[src/rtl/serial_to_parallel_rx.sv]
// serial_to_parallel_rx
// Receive end of a framed serial link. Serial bits on SI, qualified by VI,
// are assembled LSB first into WIDTH-bit words. Each completed word is
// handed to a one-entry output buffer (PO/OK) that the consumer drains
// with ack. The next word can be shifted in while the buffer is still
// waiting for ack.
//
// Ports
//   ck     in   clock; all state updates on the rising edge
//   reset  in   synchronous, active-high reset
//   VI     in   serial valid; high for WIDTH consecutive cycles per word
//   SI     in   serial data; sampled only when VI=1
//   ack    in   consumer accepts PO; effective only when OK=1
//   PO     out  received parallel word (held output buffer)
//   OK     out  PO holds an unacknowledged word
//   busy   out  word reception in progress
//   cnt    out  index of the next bit to be captured
//   err    out  one-cycle pulse: VI dropped mid-word, partial word discarded
//   ovr    out  one-cycle pulse: word completed while buffer full, word dropped

module serial_to_parallel_rx #(
    parameter int unsigned WIDTH = 8
) (
    input  logic                     ck,
    input  logic                     reset,
    input  logic                     VI,
    input  logic                     SI,
    input  logic                     ack,
    output logic [WIDTH-1:0]         PO,
    output logic                     OK,
    output logic                     busy,
    output logic [$clog2(WIDTH)-1:0] cnt,
    output logic                     err,
    output logic                     ovr
);

    localparam int unsigned CNT_W = $clog2(WIDTH);
    localparam logic [CNT_W-1:0] LAST_IDX = CNT_W'(WIDTH - 1);

    typedef enum logic {
        IDLE = 1'b0,
        RECV = 1'b1
    } state_t;

    state_t           state;
    logic [WIDTH-1:0] shift;
    logic [WIDTH-1:0] word_c;

    // Full word as it stands on the completing edge: last bit comes straight from SI.
    assign word_c = {SI, shift[WIDTH-2:0]};

    // busy is decoded from the state register, so it carries no combinational input path.
    assign busy = (state == RECV);

    // Receive FSM, shift register and output buffer.
    always_ff @(posedge ck) begin
        if (reset) begin
            state <= IDLE;
            shift <= '0;
            PO    <= '0;
            OK    <= 1'b0;
            cnt   <= '0;
            err   <= 1'b0;
            ovr   <= 1'b0;
        end else begin
            err <= 1'b0;
            ovr <= 1'b0;

            // Plain ack drains the buffer; a same-cycle completion below overrides this.
            if (OK && ack) begin
                OK <= 1'b0;
            end

            case (state)
                IDLE: begin
                    if (VI) begin
                        shift <= WIDTH'(SI);
                        cnt   <= CNT_W'(1);
                        state <= RECV;
                    end
                end

                RECV: begin
                    if (!VI) begin
                        // Framing error: drop the partial word, leave the buffer alone.
                        err   <= 1'b1;
                        shift <= '0;
                        cnt   <= '0;
                        state <= IDLE;
                    end else if (cnt == LAST_IDX) begin
                        shift <= '0;
                        cnt   <= '0;
                        state <= IDLE;
                        // Buffer is free if empty or being acked in this same cycle.
                        if (!OK || ack) begin
                            PO <= word_c;
                            OK <= 1'b1;
                        end else begin
                            ovr <= 1'b1;
                        end
                    end else begin
                        shift[cnt] <= SI;
                        cnt        <= cnt + CNT_W'(1);
                    end
                end

                default: begin
                    state <= IDLE;
                    cnt   <= '0;
                end
            endcase
        end
    end

endmodule

[config.mk]
export PLATFORM = asap7
export DESIGN_NAME = serial_to_parallel_rx
export DESIGN_NICKNAME = d
export VERILOG_FILES = /design/src/rtl/serial_to_parallel_rx.sv
export SDC_FILE = /design/constraint.sdc
export NUM_CORES = 1
export LEC_CHECK = 0
export BUFFER_PORTS_ARGS = -buffer_cell BUFx2_ASAP7_75t_R
export CAP_MARGIN = 20
export CORE_UTILIZATION = 40
export CORNER = TC
export DETAILED_ROUTE_END_ITERATION = 8
export SLEW_MARGIN = 25
export SYNTH_ARGS = -nofsm -noshare
export SYNTH_HDL_FRONTEND = slang
export SYNTH_SLANG_ARGS = --single-unit
[constraint.sdc]
# times in ps, capacitances in fF
create_clock -name ck -period 580 [get_ports ck]
set_input_delay 87 -clock ck [delete_from_list [all_inputs] [get_ports ck]]
set_output_delay 87 -clock ck [all_outputs]
set_load 5 [all_outputs]
==> results of run 1 <==
[power by group through the flow]
stage               Sequential [uW]  Combinational, uW  Clock (uW)
finish                         46.6               7.87        21.5
global route                   46.6               8.32        23.3
CTS                            46.5               7.90        22.1
detailed placement             48.6               7.88           0
global placement               48.6               7.89           0
floorplan                      47.8               7.34           0
[cells by family after synthesis]
kind of cell,share of synthesized area (%)
compound gates,22.23
xor+xnor,2.923
buf+inv,13.02
flops,38.97
simple gates,22.85
[metal layers]
layer / routed length, um / share of wire, % / vias up
M1: - / - / 480
M2: 106 / 40 / 603
M3: 117 / 44 / 61
M4: 25 / 9.5 / 15
M5: 14 / 5.3 / 0
M6: 0 / 0 / 0
M7: 0 / 0 / -
[cell type report]
class | instances | share of cell area (%)
clock buffer | 4 | 1.803
inverter | 28 | 6.583
multi-input combinational | 75 | 42.48
sequential | 22 | 34.48
tap | 46 | 7.210
timing repair buffer | 19 | 7.445
[registers in the layout, summed over array words and instances, names as in the netlist]
register  count
OK            1
shift         7
PO            8
err           1
cnt           3
ovr           1
busy          1
[worst paths after layout]
check,start,end,slack [ps],depth (start not counted)
worst max-delay path,busy,busy,247,2
worst min register to register,shift[6],shift[6],62,3
worst max register to register,cnt[0],PO[6],262,4
worst min-delay path,reset,shift[5],57,2
[metrics by stage]
| stage | std cells | total power [uW] | area [um2] | setup slack, ps |
|---|---|---|---|---|
| after CTS | 194 | 76.54 | 18.60 | 249.1 |
| final | 194 | 75.96 | 18.60 | 247.0 |
| after global placement | 190 | 56.48 | 18.27 | 262.4 |
| after floorplan | 134 | 55.09 | 16.46 | 326.5 |
| after detailed placement | 190 | 56.46 | 18.27 | 258.7 |
| after global routing | 194 | 78.22 | 18.60 | 237.8 |
[layout by cell type, fill, tap and decap left out]
cell type,count
INVx1,28
DFFHQNx1,22
BUFx2,22
OA211x2,14
NAND2x1,10
OA21x2,9
AOI21x1,6
OR3x1,5
AND5x1,5
AND3x1,5
AND2x2,4
OR5x1,3
XOR2x2,3
NOR2x1,2
OR4x1,2
OAI21x1,2
AO21x1,2
AND4x1,1
NOR3x1,1
OR2x2,1
BUFx4f,1
[worst max-delay path: cells and delay by family, from the launching register on]
family	cells	cell delay, ps
flops	1	103
buf+inv	2	93
==> qor.yml, run 1 <==
slew_headroom_pct: 58.52
rsz0062_at_grt: "no"
clk_pin_slew_worst_paths_ps: 36
ff_latch_area_um2: 6.415
worstMarginPinSlew_ps: 132.7
use_m4_pct: 2.041
die_w_um: 8.414
synth_fp_nets: 139
grt_use_total_pct: 4.932
cts_setup_buffers: 0
p_seq_share_pct: 61.3
drtAntennaViolNets: 0
p_clk_share_pct: 28.3
grt_max_degree: 17
yosys_register_bits: 22
first_iter_violations: 10
start_util_pct: 41.60
fin_setup_tns_ps: 0
hold_ws_ps: 56.65
mappedNetlistArea_um2: 16.46
dieHeight_um: 8.414
fill_cells: 226
grt_pass1_vias: 1024
multiInputGateArea_um2: 7.902
setup_viol: 0
gr-usage-m3_pct: 8.754
status: "complete, no violations"
cp-start-kind: "flop"
ys_seq_area_share_pct: 38.97
syn_to_final_growth_pct: 13.02
numClockSinks: 22
path_cells: "INVx1, BUFx2"
hp-class: "in -> reg"
synth_common_cells: "28 x INVx1, 22 x DFFHQNx1, 14 x OA211x2"
cap_violations: 0
arrival_ps: 246
ys_types: 22
root_buffer: "BUFx2"
cts_tree: "built"
port_buffers: 19
clk_path_buf_depth: 2
synth_flop_cell: "DFFHQNx1"
vias_per_cell: 5.974
busiest_layer: "M2"
timing.final.crit_period_ps: 333.0
routed_wl_um: 263
ctsResizeCount: 0
worstPathRequired_ps: 493
cts_made_buffers: 3
place.detailed.hpwl_um: 195.2
yosys_warnings: 1
m2_usage_pct: 11.22
cts_max_level: 1
drt_pre_antenna_iters: 3
critPathMaxFanout: 15
die-area_um2: 70.80
endpoint_kind: "output port"
final_hold_viol_count: 0
ctsHoldBuffers: 0
p_leak_uw: 0.01656
drive_gt1_share_pct: 36.49
fin_crit_sh_pct: 57.42
grt_first_pass_wirelength_um: 441
power_density_mw_per_mm2: 4083
fmax_ghz: 3.003
insertedDiodeCount: 0
clock_latency_ps: 47
crit_slowest_cell: "DFFHQNx1"
maxSlewViolCount: 0
ir_drop_mv: 1.304
syn_inst: 134
place_congestion: 0.4654
grt_overflow: 0
drcViolationCount: 0
worstSetupPathType: "reg -> out"
switching_power_uw: 19.00
num-nets-final: 154
pwr-share-comb_pct: 10.4
placementRows: 23
num_vias: 1159
postSynthAreaPerCell_um2: 0.1228
synth_area_leaders: "DFFHQNx1 39%, OA211x2 9.9%, INVx1 7.4%"
fin_worst_skew_ps: 4.298
num_io_pins: 20
p_sw_share_pct: 25.01
cpPeakStageDelay_ps: 103
core-area_um2: 39.57
fin_util_pct: 47.02
async_flop_share_pct: 0
synth_most_common_cell: "INVx1"
intPower_uw: 56.94
synth.largest_area_cell: "DFFHQNx1"
yosys.area.top_type_share_pct: 38.97
wl_per_cell_um: 1.356
(Power assumes the default switching activity.)
==> run 2, diff against run 1 <==
--- a/config.mk
+++ b/config.mk
@@ -5,6 +5,7 @@
 export SDC_FILE = /design/constraint.sdc
 export NUM_CORES = 1
 export LEC_CHECK = 0
+export ABC_AREA = 1
 export BUFFER_PORTS_ARGS = -buffer_cell BUFx2_ASAP7_75t_R
 export CAP_MARGIN = 20
 export CORE_UTILIZATION = 40
==> constraint.sdc (replaced) <==
# times in ps, capacitances in fF
create_clock -name ck -period 320 [get_ports ck]
set_input_delay 48 -clock ck [delete_from_list [all_inputs] [get_ports ck]]
set_output_delay 48 -clock ck [all_outputs]
set_load 5 [all_outputs]
==> run 2 against run 1 <==
- sequential share of layout area down 1.2 points
- cell count increased by 4.1%
- first-iteration DRC count is 30% higher
- via count is 7.0% lower
- critical path type unchanged
- flip-flop and latch count unchanged
- critical path depth did not move
- global-route usage up 0.36 points
- combinational power rose by 97%
==> qor.yml, run 2 <==
cts_made_buffers: 3
clk_path_buf_depth: 2
p_leak_uw: 0.01691
ir_drop_mv: 1.903
first_iter_violations: 13
synth_flop_cell: "DFFHQNx1"
timing.final.crit_period_ps: 253.4
grt_overflow: 0
port_buffers: 19
yosys.area.top_type_share_pct: 38.87
synth_common_cells: "22 x DFFHQNx1, 21 x INVx1, 16 x AOI21x1, 16 x NAND2x1, 9 x OR3x1"
vias_per_cell: 5.337
wl_per_cell_um: 1.371
fin_crit_sh_pct: 79.20
cp-start-kind: "flop"
ctsHoldBuffers: 0
yosys_register_bits: 22
drcViolationCount: 0
status: "complete, no violations"
whs_endpoint: "cnt[0]"
reg2reg_from: "cnt[0]"
fin_worst_skew_ps: 3.871
hold_path_depth: 2
worstMarginPinSlew_ps: 79.29
r2r_slack_ps: 91
worstSetupPathType: "reg -> out"
fmax_ghz: 3.946
top_register: "PO"
syn_to_final_growth_pct: 16.87
ys_seq_area_share_pct: 38.87
endpoint_kind: "output port"
synth_most_common_cell: "DFFHQNx1"
insertedDiodeCount: 0
synth_area_leaders: "DFFHQNx1 39%, AOI21x1 11%, NAND2x1 8.5%"
clock_latency_ps: 49
drtAntennaViolNets: 0
routed_wl_um: 277
syn_inst: 135
ys_types: 23
hp-start: "VI"
slew_headroom_pct: 75.22
arrival_ps: 205
core-area_um2: 39.57
power_density_mw_per_mm2: 7242
largest_reg_flops: 8
drive_gt1_share_pct: 28.85
postSynthAreaPerCell_um2: 0.1223
final_hold_viol_count: 0
place_congestion: 0.4863
num_io_pins: 20
mappedNetlistArea_um2: 16.51
cts_max_level: 1
maxSlewViolCount: 0
top_regs: "PO: 8 flops, shift: 7 flops, cnt: 3 flops"
num_vias: 1078
placementRows: 23
hp-class: "in -> reg"
fill_cells: 233
timing.rr.end: "PO[3]"
place.detailed.hpwl_um: 222.8
async_flop_share_pct: 0
grt_pass1_vias: 1052
fin_setup_tns_ps: 0
numClockSinks: 22
cts_setup_buffers: 0
grt_first_pass_wirelength_um: 465
layout_common_cells: "22 x DFFHQNx1, 22 x BUFx2, 21 x INVx1"
drt_pre_antenna_iters: 2
setup_viol: 0
dieHeight_um: 8.423
die_w_um: 8.423
grt_max_degree: 17
num-nets-final: 162
critPathMaxFanout: 7
layout.cells.non_filler: 202
r2r.worst_path.cells: 6
cts_tree: "built"
synth.largest_area_cell: "DFFHQNx1"
synth_fp_nets: 140
hold_ws_ps: 23.86
yosys_warnings: 1
die-area_um2: 70.95
dp.cells: 198
rsz0062_at_grt: "no"
ctsResizeCount: 0
start_util_pct: 41.71
worstPathRequired_ps: 272
root_buffer: "BUFx2"
cap_violations: 0
clk_pin_slew_worst_paths_ps: 39
grt_use_total_pct: 5.287
run 2: critical path: stages (launching register included):
cell and delay, ps:
DFFHQNx1 90, INVx2 30, BUFx2 36
run 2: final cells by class:
type / instances / area, um2 / share of cell area [%]
Multi-Input combinational cell: 80 / 8.077 / 41.87
Sequential cell: 22 / 6.415 / 33.26
Inverter: 30 / 1.648 / 8.541
Timing Repair Buffer: 20 / 1.473 / 7.634
Tap cell: 46 / 1.341 / 6.954
Clock buffer: 4 / 0.3353 / 1.738
run 2: how the worst max path moves through the flow:
stage,start,to,slack [ps],cells after the start
detailed placement,cnt[1],PO[3],97,6
CTS,cnt[2],cnt[2],65,2
global route,cnt[2],cnt[2],57,2
floorplan,cnt[1],PO[1],102,6
global placement,cnt[1],PO[5],99,6
finish,cnt[2],cnt[2],67,2
run 2: layer usage:
layer	wire, um	vias up	part of all wire (%)	track usage [%]
M6	0	0	0	0
M4	19	14	6.9	1.801
M5	11	0	4.0	2.331
M1	-	470	-	-
M2	116	552	42	11.87
M3	130	42	47	10.00
M7	0	-	0	0
run 2: through the flow:
step / power, uW / util, % / cell area, um2 / worst slack [ps]
2_1_floorplan: 99.58 / - / 16.50 / 102.2
3_3_place_gp: 102.3 / 47.90 / 18.95 / 98.65
3_5_place_dp: 102.4 / 47.90 / 18.95 / 96.60
4_1_cts: 140.9 / 48.75 / 19.29 / 64.98
5_1_grt: 143.8 / 48.75 / 19.29 / 56.97
6_report: 139.7 / 48.75 / 19.29 / 66.57
run 2: power by group:
group          total [uW]  leakage, uW  internal [uW]  switching, uW
clock                41.2     0.000341           15.4           25.8
combinational        15.5       0.0117           4.89           10.6
sequential           83.0      0.00484           81.4           1.54
total                 140       0.0169            102           37.9
run 2: logic make-up after synthesis:
kind of cell | after synthesis | synth area share [%]
flip-flops | 22 | 38.87
AO/OA/AOI/OAI | 39 | 25.80
AND/OR/NAND/NOR | 41 | 23.14
buffers and inverters | 33 | 12.19
